**src/rtl/match_lock_monitor_pkg.sv**
```systemverilog
// ---------------------------------------------------------------------------
// match_lock_pkg
// Shared types and constants for the match lock monitor.
//   lock_state_t : lock qualification FSM states
//   EVT_LOCK     : event code for a lock acquisition
//   EVT_LOSS     : event code for a lock loss
// ---------------------------------------------------------------------------
package match_lock_pkg;

    typedef enum logic {
        SEARCH = 1'b0,
        LOCKED = 1'b1
    } lock_state_t;

    localparam logic EVT_LOCK = 1'b1;
    localparam logic EVT_LOSS = 1'b0;

endpackage

```
**src/rtl/match_lock_monitor_if.sv**
```systemverilog
// ---------------------------------------------------------------------------
// match_lock_monitor_if
// Bundles the match sample stream, the status outputs and the event
// valid/ready channel of the match lock monitor.
//   master : the environment (drives in_valid, match, evt_ready)
//   slave  : the monitor (drives locked, run_len, lock_cnt, evt_*)
// ---------------------------------------------------------------------------
interface match_lock_monitor_if #(
    parameter int CNT_W = 8
);
    logic             in_valid;
    logic             match;
    logic             locked;
    logic [CNT_W-1:0] run_len;
    logic [CNT_W-1:0] lock_cnt;
    logic             evt_valid;
    logic             evt_ready;
    logic             evt_code;
    logic             evt_ovf;

    modport master (
        output in_valid, match, evt_ready,
        input  locked, run_len, lock_cnt, evt_valid, evt_code, evt_ovf
    );

    modport slave (
        input  in_valid, match, evt_ready,
        output locked, run_len, lock_cnt, evt_valid, evt_code, evt_ovf
    );
endinterface

```
**src/rtl/match_lock_monitor_evt_slot.sv**
```systemverilog
// ---------------------------------------------------------------------------
// evt_slot
// Single-entry, fully registered valid/ready event holding register with a
// sticky overflow flag.
//   clk, rst   : clock, synchronous active-high reset
//   push       : a new event is offered this cycle
//   push_code  : code of the offered event
//   evt_ready  : consumer accepts the held event
//   evt_valid  : slot occupied
//   evt_code   : held event code (stable while evt_valid)
//   evt_ovf    : sticky, an event was dropped because the slot was full
// ---------------------------------------------------------------------------
module evt_slot (
    input  logic clk,
    input  logic rst,
    input  logic push,
    input  logic push_code,
    input  logic evt_ready,
    output logic evt_valid,
    output logic evt_code,
    output logic evt_ovf
);

    // NOTE: sequential state uses non-blocking assignments so every register
    // samples pre-edge values, independent of block ordering.
    always_ff @(posedge clk) begin
        if (rst) begin
            evt_valid <= 1'b0;
            evt_code  <= 1'b0;
            evt_ovf   <= 1'b0;
        end else if (push) begin
            // A same-cycle accept frees the slot for the incoming event.
            if (!evt_valid || evt_ready) begin
                evt_valid <= 1'b1;
                evt_code  <= push_code;
            end else begin
                evt_ovf   <= 1'b1;
            end
        end else if (evt_valid && evt_ready) begin
            evt_valid <= 1'b0;
        end
    end

endmodule

```
**src/rtl/match_lock_monitor.sv**
```systemverilog
// ---------------------------------------------------------------------------
// match_lock_monitor
// Qualifies a 1-bit comparator match stream into a lock/loss decision with
// hysteresis, counts the current match run and lock acquisitions, and
// reports each lock transition through a single-entry event slot.
//   clk  : clock
//   rst  : synchronous active-high reset
//   bus  : match_lock_monitor_if.slave
//          in:  in_valid, match, evt_ready
//          out: locked, run_len, lock_cnt, evt_valid, evt_code, evt_ovf
// ---------------------------------------------------------------------------
module match_lock_monitor
    import match_lock_pkg::*;
#(
    parameter int LOCK_CNT = 4,
    parameter int LOSS_CNT = 3,
    parameter int CNT_W    = 8
) (
    input  logic                 clk,
    input  logic                 rst,
    match_lock_monitor_if.slave  bus
);

    localparam logic [CNT_W-1:0] LOCK_TH = CNT_W'(LOCK_CNT);
    localparam logic [CNT_W-1:0] LOSS_TH = CNT_W'(LOSS_CNT);
    localparam logic [CNT_W-1:0] CNT_MAX = '1;
    localparam logic [CNT_W-1:0] ONE     = CNT_W'(1);

    lock_state_t      state_q, state_d;
    logic [CNT_W-1:0] hit_q,   hit_d;
    logic [CNT_W-1:0] miss_q,  miss_d;
    logic [CNT_W-1:0] run_q,   run_d;
    logic [CNT_W-1:0] lcnt_q,  lcnt_d;
    logic             push;
    logic             push_code;

    // NOTE: every output of this block gets a default first, so no path
    // leaves a value unassigned and no latch is inferred.
    always_comb begin
        state_d   = state_q;
        hit_d     = hit_q;
        miss_d    = miss_q;
        run_d     = run_q;
        lcnt_d    = lcnt_q;
        push      = 1'b0;
        push_code = EVT_LOCK;

        if (bus.in_valid) begin
            if (bus.match) begin
                run_d = (run_q == CNT_MAX) ? run_q : run_q + ONE;
            end else begin
                run_d = '0;
            end

            unique case (state_q)
                SEARCH: begin
                    hit_d = bus.match ? hit_q + ONE : '0;
                    // hit_q stays below LOCK_TH, so the increment cannot wrap.
                    if (bus.match && (hit_q + ONE == LOCK_TH)) begin
                        state_d   = LOCKED;
                        hit_d     = '0;
                        miss_d    = '0;
                        lcnt_d    = (lcnt_q == CNT_MAX) ? lcnt_q : lcnt_q + ONE;
                        push      = 1'b1;
                        push_code = EVT_LOCK;
                    end
                end
                LOCKED: begin
                    miss_d = bus.match ? '0 : miss_q + ONE;
                    if (!bus.match && (miss_q + ONE == LOSS_TH)) begin
                        state_d   = SEARCH;
                        hit_d     = '0;
                        miss_d    = '0;
                        push      = 1'b1;
                        push_code = EVT_LOSS;
                    end
                end
            endcase
        end
    end

    always_ff @(posedge clk) begin
        if (rst) begin
            state_q <= SEARCH;
            hit_q   <= '0;
            miss_q  <= '0;
            run_q   <= '0;
            lcnt_q  <= '0;
        end else begin
            state_q <= state_d;
            hit_q   <= hit_d;
            miss_q  <= miss_d;
            run_q   <= run_d;
            lcnt_q  <= lcnt_d;
        end
    end

    assign bus.locked   = (state_q == LOCKED);
    assign bus.run_len  = run_q;
    assign bus.lock_cnt = lcnt_q;

    evt_slot u_evt_slot (
        .clk       (clk),
        .rst       (rst),
        .push      (push),
        .push_code (push_code),
        .evt_ready (bus.evt_ready),
        .evt_valid (bus.evt_valid),
        .evt_code  (bus.evt_code),
        .evt_ovf   (bus.evt_ovf)
    );

endmodule

```
**src/flat_wrapper.sv**
```systemverilog
// flat-port wrapper written by rule: the top's interface ports become plain ports
module match_lock_monitor_flat import match_lock_pkg::*;
#(
    parameter int LOCK_CNT = 4,
    parameter int LOSS_CNT = 3,
    parameter int CNT_W    = 8
)
  (clk, rst, bus_in_valid, bus_match, bus_evt_ready, bus_locked, bus_run_len, bus_lock_cnt, bus_evt_valid, bus_evt_code, bus_evt_ovf);
  match_lock_monitor_if #(.CNT_W(CNT_W)) bus_i ();
  input  logic clk;
  input  logic rst;
  input wire logic [$bits(bus_i.in_valid)-1:0] bus_in_valid;
  input wire logic [$bits(bus_i.match)-1:0] bus_match;
  input wire logic [$bits(bus_i.evt_ready)-1:0] bus_evt_ready;
  output wire logic [$bits(bus_i.locked)-1:0] bus_locked;
  output wire logic [$bits(bus_i.run_len)-1:0] bus_run_len;
  output wire logic [$bits(bus_i.lock_cnt)-1:0] bus_lock_cnt;
  output wire logic [$bits(bus_i.evt_valid)-1:0] bus_evt_valid;
  output wire logic [$bits(bus_i.evt_code)-1:0] bus_evt_code;
  output wire logic [$bits(bus_i.evt_ovf)-1:0] bus_evt_ovf;
  assign bus_i.in_valid = bus_in_valid;
  assign bus_i.match = bus_match;
  assign bus_i.evt_ready = bus_evt_ready;
  assign bus_locked = bus_i.locked;
  assign bus_run_len = bus_i.run_len;
  assign bus_lock_cnt = bus_i.lock_cnt;
  assign bus_evt_valid = bus_i.evt_valid;
  assign bus_evt_code = bus_i.evt_code;
  assign bus_evt_ovf = bus_i.evt_ovf;
  match_lock_monitor #(.LOCK_CNT(LOCK_CNT), .LOSS_CNT(LOSS_CNT), .CNT_W(CNT_W)) u_core (.clk(clk), .rst(rst), .bus(bus_i));
endmodule
```
**config.mk**
```make
export PLATFORM = ihp-sg13g2
export DESIGN_NAME = match_lock_monitor_flat
export DESIGN_NICKNAME = d
export VERILOG_FILES = /design/src/rtl/match_lock_monitor_pkg.sv /design/src/rtl/match_lock_monitor_if.sv /design/src/rtl/match_lock_monitor_evt_slot.sv /design/src/rtl/match_lock_monitor.sv /design/src/flat_wrapper.sv
export SDC_FILE = /design/constraint.sdc
export NUM_CORES = 1
export LEC_CHECK = 0
export BUFFER_PORTS_ARGS = -buffer_cell sg13g2_buf_2
export CAP_MARGIN = 10
export CORE_MARGIN = 25
export CORE_UTILIZATION = 55
export CTS_CLUSTER_DIAMETER = 150
export DETAILED_ROUTE_END_ITERATION = 12
export MAX_ROUTING_LAYER = Metal4
export PLACE_DENSITY = 0.84
export RECOVER_POWER = 50
export SYNTH_ARGS = -nofsm -noshare
export SYNTH_HDL_FRONTEND = slang
export SYNTH_SLANG_ARGS = --single-unit
```
**constraint.sdc**
```tcl
create_clock -name clk -period 3 [get_ports clk]
set_input_delay 0.15 -clock clk [delete_from_list [all_inputs] [get_ports clk]]
set_output_delay 0.15 -clock clk [all_outputs]
set_load 0.05 [all_outputs]
```
**ihp-sg13g2_excerpts/config.mk**
```make
# Some lines of ihp-sg13g2/config.mk
# The design's config.mk overrides what is set with ?=.
export DONT_USE_CELLS += \
sg13g2_lgcp_1 \
sg13g2_sighold \
sg13g2_slgcp_1 \
sg13g2_dfrbp_2
export CORE_MARGIN ?= 17.5
export PLACE_DENSITY ?= 0.65
export MIN_ROUTING_LAYER    ?= Metal2
export MAX_ROUTING_LAYER    ?= Metal5
```
**ihp-sg13g2_excerpts/tech.lef**
```lef
# Some lines of ihp-sg13g2/lef/sg13g2_tech.lef
LAYER Metal1
  TYPE ROUTING ;
  DIRECTION HORIZONTAL ;
  PITCH 0.42 ;
  WIDTH 0.16 ;
END Metal1
LAYER Metal2
  TYPE ROUTING ;
  DIRECTION VERTICAL ;
  PITCH 0.48 ;
  WIDTH 0.20 ;
END Metal2
LAYER Metal3
  TYPE ROUTING ;
  DIRECTION HORIZONTAL ;
  PITCH 0.42 ;
  WIDTH 0.20 ;
END Metal3
LAYER Metal4
  TYPE ROUTING ;
  DIRECTION VERTICAL ;
  PITCH 0.48 ;
  WIDTH 0.20 ;
END Metal4
LAYER Metal5
  TYPE ROUTING ;
  DIRECTION HORIZONTAL ;
  PITCH 0.42 ;
  WIDTH 0.20 ;
END Metal5
# Some lines of ihp-sg13g2/lef/sg13g2_stdcell.lef
SITE CoreSite
  CLASS CORE ;
  SIZE 0.48 BY 3.78 ;
END CoreSite
```
**ihp-sg13g2_excerpts/setRC.tcl**
```tcl
# Some lines of ihp-sg13g2/setRC.tcl
# kohm/um and pF/um, for estimates until the routed wires are extracted.
set_layer_rc -layer Metal2 -resistance 2.53519E-03 -capacitance 1.69121E-04
set_layer_rc -layer Metal3 -resistance 1.54329E-03 -capacitance 1.82832E-04
set_layer_rc -layer Metal4 -resistance 6.31424E-04 -capacitance 1.66454E-04
set_layer_rc -layer Metal5 -resistance 6.84051E-04 -capacitance 8.57431E-05
set_wire_rc -signal -resistance 2.07259E-03 -capacitance 1.73072E-04
set_wire_rc -clock -resistance 2.48603E-03 -capacitance 1.44812E-04
```
**ihp-sg13g2_excerpts/cells.lib**
```liberty
/* Excerpt of the cell library that the flow read, with its values unchanged. It holds, for a
   selection of cell families, the type with the most instances after synthesis of run 1. It also
   covers part of the worst setup path after layout of run 1. Some of that path's arcs have their
   delay table, in full. Of an arc's conditions, only those that set its delay on the path are kept.
   Other cells, attributes and tables are omitted. */
/* ihp-sg13g2/lib/sg13g2_stdcell_typ_1p20V_25C.lib */
library (sg13g2_stdcell_typ_1p20V_25C) {
  delay_model : table_lookup;
  capacitive_load_unit (1,pf);
  leakage_power_unit : "1pW";
  time_unit : "1ns";
  voltage_unit : "1V";
  nom_temperature : 25;
  nom_voltage : 1.2;
  operating_conditions (sg13g2_stdcell_typ_1p20V_25C) {
    process : 1;
    temperature : 25;
    voltage : 1.2;
  }
  lu_table_template (TIMING_DELAY_7x7ds1) {
    variable_1 : input_net_transition;
    variable_2 : total_output_net_capacitance;
  }
  cell (sg13g2_a21o_1) {
    area : 12.7008;
    pin (X) {
      direction : "output";
      function : "((A1*A2)+B1)";
      max_capacitance : 0.3;
      timing () {
        related_pin : "A2";
        timing_sense : positive_unate;
        timing_type : combinational;
        when : "!B1";
        cell_fall (TIMING_DELAY_7x7ds1) {
          index_1 ("0.0186, 0.0966, 0.174, 0.3294, 0.6408, 1.263, 2.5074");
          index_2 ("0.001, 0.0234, 0.039, 0.0648, 0.108, 0.18, 0.3");
          values ( \
            "0.100553, 0.165033, 0.201213, 0.259171, 0.355489, 0.515701, 0.782203", \
            "0.131804, 0.196942, 0.23306, 0.291116, 0.387456, 0.548023, 0.814058", \
            "0.153553, 0.220067, 0.256482, 0.31468, 0.411171, 0.57123, 0.837844", \
            "0.18601, 0.25557, 0.292401, 0.350942, 0.447564, 0.607951, 0.87445", \
            "0.229472, 0.306266, 0.343796, 0.40263, 0.499519, 0.660145, 0.926723", \
            "0.282862, 0.371853, 0.412092, 0.472445, 0.56862, 0.728643, 0.996356", \
            "0.351107, 0.459021, 0.503041, 0.567354, 0.664991, 0.826321, 1.09324" \
          );
        }
      }
    }
    pin (A1) {
      direction : "input";
      capacitance : 0.00271758;
    }
    pin (A2) {
      direction : "input";
      capacitance : 0.00280734;
    }
    pin (B1) {
      direction : "input";
      capacitance : 0.00263163;
    }
  }
  cell (sg13g2_a21oi_1) {
    area : 9.072;
    cell_leakage_power : 114.477;
    pin (Y) {
      direction : "output";
      function : "!((A1*A2)+B1)";
      max_capacitance : 0.3;
    }
    pin (A1) {
      direction : "input";
      capacitance : 0.00301392;
    }
    pin (A2) {
      direction : "input";
      capacitance : 0.00304949;
    }
    pin (B1) {
      direction : "input";
      capacitance : 0.00287829;
    }
  }
  cell (sg13g2_and4_1) {
    area : 14.5152;
    pin (X) {
      direction : "output";
      function : "(A*B*C*D)";
      max_capacitance : 0.3;
      timing () {
        related_pin : "C";
        timing_sense : positive_unate;
        timing_type : combinational;
        cell_rise (TIMING_DELAY_7x7ds1) {
          index_1 ("0.0186, 0.0966, 0.174, 0.3294, 0.6408, 1.263, 2.5074");
          index_2 ("0.001, 0.0234, 0.039, 0.0648, 0.108, 0.18, 0.3");
          values ( \
            "0.135677, 0.218892, 0.264012, 0.336482, 0.456441, 0.65585, 0.988265", \
            "0.163985, 0.247489, 0.292928, 0.36531, 0.48539, 0.684994, 1.01794", \
            "0.185561, 0.270213, 0.315775, 0.388469, 0.508559, 0.708161, 1.04128", \
            "0.219531, 0.307341, 0.353256, 0.42628, 0.546785, 0.74646, 1.07889", \
            "0.270197, 0.363509, 0.410133, 0.483019, 0.603446, 0.803371, 1.13614", \
            "0.337828, 0.445484, 0.495133, 0.56716, 0.688023, 0.887675, 1.21953", \
            "0.431613, 0.562597, 0.6174, 0.694354, 0.817206, 1.01706, 1.35046" \
          );
        }
      }
    }
    pin (A) {
      direction : "input";
      capacitance : 0.00236977;
    }
    pin (B) {
      direction : "input";
      capacitance : 0.00249579;
    }
    pin (C) {
      direction : "input";
      capacitance : 0.00249119;
    }
    pin (D) {
      direction : "input";
      capacitance : 0.00249915;
    }
  }
  cell (sg13g2_dfrbpq_1) {
    area : 48.9888;
    cell_leakage_power : 510.516;
    pin (Q) {
      direction : "output";
      function : "IQ";
      max_capacitance : 0.3;
    }
    pin (CLK) {
      direction : "input";
      capacitance : 0.00276968;
    }
    pin (D) {
      direction : "input";
      capacitance : 0.00141962;
    }
    pin (RESET_B) {
      direction : "input";
      capacitance : 0.00508666;
    }
    ff (IQ,IQN) {
      clear : "RESET_B'";
      clocked_on : "CLK";
      next_state : "D";
    }
  }
  cell (sg13g2_nand2_1) {
    area : 7.2576;
    cell_leakage_power : 81.2456;
    pin (Y) {
      direction : "output";
      function : "!(A*B)";
      max_capacitance : 0.3;
    }
    pin (A) {
      direction : "input";
      capacitance : 0.00288593;
    }
    pin (B) {
      direction : "input";
      capacitance : 0.00297812;
    }
  }
  cell (sg13g2_nor2_1) {
    area : 7.2576;
    cell_leakage_power : 82.9235;
    pin (Y) {
      direction : "output";
      function : "!(A+B)";
      max_capacitance : 0.3;
    }
    pin (A) {
      direction : "input";
      capacitance : 0.00304068;
    }
    pin (B) {
      direction : "input";
      capacitance : 0.00291906;
    }
  }
}
```
Cells and area after synthesis of run 1, for the excerpt's cell types
{ "synth_cell_usage": {"columns": ["lib_cell", "count", "total_area_um2"], "rows": [
  ["dfrbpq_1", 36, 1763.6],
  ["a21oi_1", 25, 226.8],
  ["nand2_1", 21, 152.4],
  ["nor2_1", 21, 152.4],
  ["a21o_1", 8, 101.6],
  ["and4_1", 7, 101.6],
  ["other types (23)", 131, 1306.3],
  ["all cells", 249, 3804.8]
]} }

Slew, load and delay along the final worst setup path of run 1
Extracted parasitics: loads include the wires, and delays are computed at the effective capacitance, not at the whole load.
{ "layout_launch": {"path_kind": "flip-flop to flip-flop", "launch_clock_arrival_ns": 0.2212} }
{ "layout_arcs": {"columns": ["lib_cell", "arc", "edge_in_out", "input_wire_delay_ns", "input_transition_ns", "fanout", "output_load_pF", "arc_delay_ns", "t_out_ns"], "rows": [
  ["dfrbpq_1", "CLK->Q", "rise->rise", 0.0000, 0.0416, 5, 0.0259, 0.2396, 0.4608],
  ["and4_1", "C->X", "rise->rise", 0.0003, 0.1108, 8, 0.0391, 0.2972, 0.7582],
  ["a21oi_1", "A1->Y", "rise->fall", 0.0002, 0.1724, 1, 0.0042, 0.1047, 0.8631],
  ["a221oi_1", "B2->Y", "fall->rise", 0.0000, 0.0700, 7, 0.0384, 0.4585, 1.3216],
  ["o21ai_1", "A2->Y", "rise->fall", 0.0010, 0.5269, 1, 0.0054, 0.1376, 1.4602],
  ["a21o_1", "A2->X", "fall->fall", 0.0000, 0.1002, 1, 0.0058, 0.1468, 1.6071]
]} }
{ "layout_capture": {"t_arrival_ns": 1.6072, "t_required_ns": 3.1126, "path_slack_ns": 1.5055} }

==> impl_metrics.yaml, run 1 <==
logic_synthesis:
  synth_compound_area_share_pct: 14.1
  ys.flop_type: "dfrbpq_1"
  yosys-top-cells-area: "dfrbpq_1, a21oi_1, nor3_1"
  netlist_area_mm2: 0.00380
  ys_warn_count: 1
  ys_types: 29
  synthSimpleGateAreaFrac_pct: 30.7
  synth_xor_xnor_area_share_pct: 1.91
  syn_inst: 249
  seq_area_frac_synth_pct: 46.4
  yosysMostFrequentCell: "dfrbpq_1"
  postSynthAreaPerCell_um2: 15.3
  ys_seq_elements: 36
  synth_area_leader_cell: "dfrbpq_1"
  synthMuxAreaShare_pct: 2.38
  ys_top_cells_by_count: "dfrbpq_1, a21oi_1, nand2_1, nor2_1, nor3_1"
  synth_comb_area_leader: "simple AND/OR/NAND/NOR gates"
  yosys.area.top_type_share_pct: 46.4
critical_path:
  rr_startpoint: "u_core.hit_q[2]$_SDFFE_PP0P_"
  path_max_fanout: 8
  r2r-end: "u_core.miss_q[6]$_SDFFE_PP0P_"
  worst_ep_required_time_ps: 3110
  path_class: "register to register"
  critPathCaptureType: "register"
  arrival_ps: 1610
  reg2reg_depth: 5
  cp-start-kind: "register"
  reg2reg_slack_ps: 1510
die:
  io_pins: 25
  die_width_um: 133
  die_area_mm2: 0.0177
  coreArea_mm2: 0.00655
  initial_core_util_pct: 58.1
  n_tap_cell: 0
  row_count: 21
  die_y_um: 133
place:
  dp_hpwl_um: 5050
  gp_congestion: 0.586
  io_buffers: 24
  place_ws_ps: 1450
clock_tree:
  h-tree-depth: 3
  cts.path.max_buffers: 2
  tritoncts: "done"
  ctsHoldBuffers: 0
  clock-sinks: 36
  cts.clk_slew.worst_paths_ps: 40
  cts_setup_buffers: 0
  cts_buffers: 9
  cts_root_buffer: "buf_4"
  post_cts_resized: 0
  clk_latency_ps: 220
timing:
  max_clock_freq_ghz: 0.669
  tns_ps: 0
  finalMaxSlewViolations: 0
  finalHoldViolCount: 0
  post-route-min-period_ps: 1490
  slew_headroom_pct: 79.0
  finalCritPeriodShare_pct: 49.8
  fin_ws_ps: 1510
  setup_violations: 0
  worst_pin_slew_ps: 527
  finClkSkew_ps: 8.43
  grt_setup_unrepaired: "no"
  drv_fanout: 0
global_route:
  grt_pass1_wl_um: 10900
  grt_overflow_total: 0
  grt_max_degree: 9
  first_global_vias: 1852
  grt.total_usage_pct: 7.44
  grt_antenna_before_repair: 0
routing:
  vias_per_cell: 5.87
  postRouteAntennaNets: 0
  vias: 1883
  drcViolationCount: 0
  routedWlPerCell_um: 20.5
  dr.pass1.iters: 4
  drt_iter0_markers: 121
  wirelength_um: 6570
min_path:
  min_path_cells: 2
  min_path_type: "primary input to register"
  hp-start: "rst"
  hold_end: "u_core.miss_q[0]$_SDFFE_PP0P_"
cells_and_area:
  nets: 324
  utilization_pct: 66.7
  multiInputGateArea_mm2: 0.00187
  area_delta_synth_final_pct: 14.9
  fill_cells: 349
  n_antenna_cell: 0
  drive_above_1_share_pct: 4.67
  seq_area_mm2: 0.00176
pwr:
  power.density_mw_per_mm2: 207
  p_total_mw: 0.907
  p_leak_nw: 148
  ir_worst_vdd_mv: 6.51
flow_run:
  cap_violations: 0
status:
  status: "complete, no violations"
layer usage:
metal	track usage [%]	up-vias	wire [um]
Metal1	-	1013	-
Metal2	14.9	819	3710
Metal3	7.28	51	2600
Metal4	0.182	0	257
Metal5	-	-	0
layout by cell type, fill, tap and decap left out:
cell type  netlist  final
xnor2_1          5      5
buf_2            2      3
and4_1           7      7
or4_1            1      1
nand2b_1         9      9
nand3_1          9      9
nor2b_2          1      1
nand4_1          8      8
a21o_1           8      8
nor2_1          21     21
buf_4            0      9
or2_1            1      1
nor2b_1          9      9
nand2_1         21     21
a22oi_1          1      1
a21oi_1         25     25
o21ai_1         12     12
and2_1          12     12
nor4_1           2      2
buf_1            6     30
a221oi_1         6      6
inv_1           15     19
nor4_2           2      2
nor3_1          20     20
mux2_1           5      5
nand3b_1         1      1
dfrbpq_1        36     36
tiehi            1     36
or3_1            2      2
worst max-delay path: stages (launching register included):
cell	delay, ps
dfrbpq_1	240
and4_1	300
a21oi_1	100
a221oi_1	460
o21ai_1	140
a21o_1	150
cells by family after synthesis:
logic type | after synthesis
XOR/XNOR | 5
multiplexers | 5
AND/OR/NAND/NOR | 126
buffers and inverters | 24
flip-flops | 36
AO/OA/AOI/OAI | 52
other | 1
worst max-delay path by stage:
stage	from	cells past startpoint	slack, ps	to
2_1_floorplan	u_core.bus.locked$_SDFFE_PP0P_	6	1730	u_core.bus.lock_cnt[3]$_SDFFE_PP0P_
3_3_place_gp	bus_in_valid	7	1520	u_core.u_evt_slot.evt_code$_SDFFE_PP0P_
3_5_place_dp	bus_match	7	1450	u_core.miss_q[6]$_SDFFE_PP0P_
4_1_cts	u_core.hit_q[2]$_SDFFE_PP0P_	5	1520	u_core.miss_q[6]$_SDFFE_PP0P_
5_1_grt	u_core.hit_q[2]$_SDFFE_PP0P_	5	1420	u_core.miss_q[6]$_SDFFE_PP0P_
6_report	u_core.hit_q[2]$_SDFFE_PP0P_	5	1510	u_core.miss_q[6]$_SDFFE_PP0P_
through the flow:
step	cells	hold WS, ps	cell area [um^2]
6_report	321	84.5	4370
5_1_grt	321	55.3	4370
4_1_cts	321	70.3	4410
3_5_place_dp	308	297	4260
3_3_place_gp	308	286	4260
2_1_floorplan	284	282	4060
cell type report:
class	count	area share, %
multi-input combinational	188	42.7
sequential	36	40.3
tie	36	5.98
timing repair buffer	33	5.60
clock buffer	9	2.99
inverter	15	1.87
clock inverter	4	0.498
state kept, by name, indices dropped and copies added, names as in the netlist:
name,flops
u_core.bus.lock_cnt,8
u_core.bus.locked,1
u_core.u_evt_slot.evt_valid,1
u_core.miss_q,8
u_core.u_evt_slot.evt_code,1
u_core.hit_q,8
u_core.u_evt_slot.evt_ovf,1
u_core.bus.run_len,8
power by group:
part           switching (mW)  total, mW  internal, mW
Clock                   0.110      0.224         0.114
Combinational          0.0217     0.0304       0.00871
Sequential            0.00173      0.652         0.650
Total                   0.134      0.907         0.773
(Power assumes the default switching activity.)
==> inputs of run 2 (changes only) <==
CORE_UTILIZATION = 53   (was 55)
PLACE_DENSITY = 0.85   (was 0.84)
clock period = 1.3 ns   (was 3 ns; I/O delays follow)
==> impl_metrics.yaml, run 2 (synthesized netlist as in run 1, its figures left out) <==
routing:
  metal4WireLength_um: 252
  wirelength_um: 6910
  vias: 1953
  drcViolationCount: 0
  dr.pass1.iters: 4
  drt_iter0_markers: 146
  routed.top_layer: "Metal4"
  metal2_length_um: 3890
  routedWlPerCell_um: 20.6
  postRouteAntennaNets: 0
  vias_per_cell: 5.83
  wl_metal3_um: 2770
cells_and_area:
  final_common_cell: "buf_1"
  nets: 338
  fill_cells: 383
  drive_above_1_share_pct: 5.67
  area_delta_synth_final_pct: 18.1
  utilization_pct: 64.3
  n_antenna_cell: 0
  mostFrequentLayoutCells: "buf_1, dfrbpq_1, tiehi"
die:
  row_count: 22
  die_area_mm2: 0.0182
  die_width_um: 135
  n_tap_cell: 0
  io_pins: 25
  coreArea_mm2: 0.00699
  initial_core_util_pct: 54.5
  die_y_um: 135
clock_tree:
  clk_latency_ps: 220
  h-tree-depth: 3
  ctsHoldBuffers: 0
  cts_root_buffer: "buf_4"
  tritoncts: "done"
  cts_buffers: 9
  cts_setup_buffers: 0
  cts.clk_slew.worst_paths_ps: 40
  cts.path.max_buffers: 2
  clock-sinks: 36
pwr:
  ir_worst_vdd_mv: 3.68
  power_switching_share_pct: 15.0
  pwr-share-comb_pct: 3.6
  internal-power_mw: 1.79
  power.density_mw_per_mm2: 468
  power.share.clock_pct: 24.8
  p_leak_nw: 166
  p_total_mw: 2.10
  power_frac_seq_pct: 71.6
  power.switching_mw: 0.315
critical_path:
  rr_startpoint: "u_core.miss_q[5]$_SDFFE_PP0P_"
  reg2reg_slack_ps: 70
  path_class: "register to register"
  critPathCaptureType: "register"
  path_max_fanout: 5
  worst_ep_required_time_ps: 1400
  startpoint: "u_core.miss_q[5]$_SDFFE_PP0P_"
  r2r-end: "u_core.hit_q[2]$_SDFFE_PP0P_"
  reg2reg_depth: 6
  cp-endpoint: "u_core.hit_q[2]$_SDFFE_PP0P_"
  cp-start-kind: "register"
  arrival_ps: 1330
min_path:
  min_path_type: "primary input to register"
global_route:
  first_global_vias: 1941
  grt_pass1_wl_um: 11000
  grt.total_usage_pct: 7.47
  grt_overflow_total: 0
  grt_antenna_before_repair: 0
  grt_max_degree: 9
place:
  place_ws_ps: 56.1
  dp_hpwl_um: 5460
  gp_congestion: 0.591
  io_buffers: 24
timing:
  max_clock_freq_ghz: 0.810
  fin_ws_ps: 65.2
  drv_fanout: 0
  worst_pin_slew_ps: 337
  grt_setup_unrepaired: "no"
  finalMaxSlewViolations: 0
  slew_headroom_pct: 86.5
  tns_ps: 0
  finClkSkew_ps: 4.16
  finalCritPeriodShare_pct: 95.0
  finalHoldViolCount: 0
  post-route-min-period_ps: 1230
  hold-worst-slack_ps: 98.6
  setup_violations: 0
flow_run:
  cap_violations: 0
status:
  status: "complete, no violations"
## run 2: cell count changes in the layout (fill, tap and decap cells not counted), sizes merged
cell	delta
buf	+14
## run 2: final cells by class
class	count	area (um^2)	area share, %
repair buffers	47	350	7.79
flip-flops and latches	36	1760	39.3
inverters	15	81.6	1.82
clock buffers	9	131	2.91
tie cells	36	261	5.82
multi-input cells	188	1880	41.9
clock inverters	4	21.8	0.485
## run 2: power by group through the flow
stage	clock, mW	combinational (mW)	sequential [mW]
CTS	0.538	0.0735	1.50
global route	0.582	0.0840	1.50
detailed placement	0	0.0731	1.52
finish	0.520	0.0755	1.51
global placement	0	0.0714	1.52
floorplan	0	0.0474	1.53
## run 2: worst min-delay path by stage
stage                                            start                                      end  slack, ps  cells past startpoint
4_1_cts                                  bus_evt_ready   u_core.u_evt_slot.evt_ovf$_SDFFE_PP0P_         90                      4
3_3_place_gp   u_core.u_evt_slot.evt_code$_SDFFE_PP0P_  u_core.u_evt_slot.evt_code$_SDFFE_PP0P_        290                      2
5_1_grt                                  bus_evt_ready   u_core.u_evt_slot.evt_ovf$_SDFFE_PP0P_         90                      4
6_report                                 bus_evt_ready   u_core.u_evt_slot.evt_ovf$_SDFFE_PP0P_        100                      4
3_5_place_dp   u_core.u_evt_slot.evt_code$_SDFFE_PP0P_  u_core.u_evt_slot.evt_code$_SDFFE_PP0P_        290                      2
2_1_floorplan                                      rst             u_core.hit_q[2]$_SDFFE_PP0P_        200                      3
## run 2: metrics by stage
| stage | std cells | area [um^2] |
|---|---|---|
| 2_1_floorplan | 284 | 4060 |
| 5_1_grt | 335 | 4490 |
| 4_1_cts | 335 | 4510 |
| 6_report | 335 | 4490 |
| 3_3_place_gp | 322 | 4360 |
| 3_5_place_dp | 322 | 4360 |
## run 2: critical path: stages, from the launching register on
cell	delay, ps
dfrbpq_1	220
buf_1	110
and4_1	180
nand2_1	80
a21o_1	170
a221oi_1	230
a21oi_1	110
## run 2: timing repair
item,4_1_cts,5_1_grt
resized for setup,0,3
hold endpoints to repair,0,0
setup endpoints to repair,0,11
## run 2: layer usage
metal   vias up  track usage [%]
Metal1     1045                -
Metal2      856             14.2
Metal3       52             8.06
Metal4        0                0
Metal5        -                -
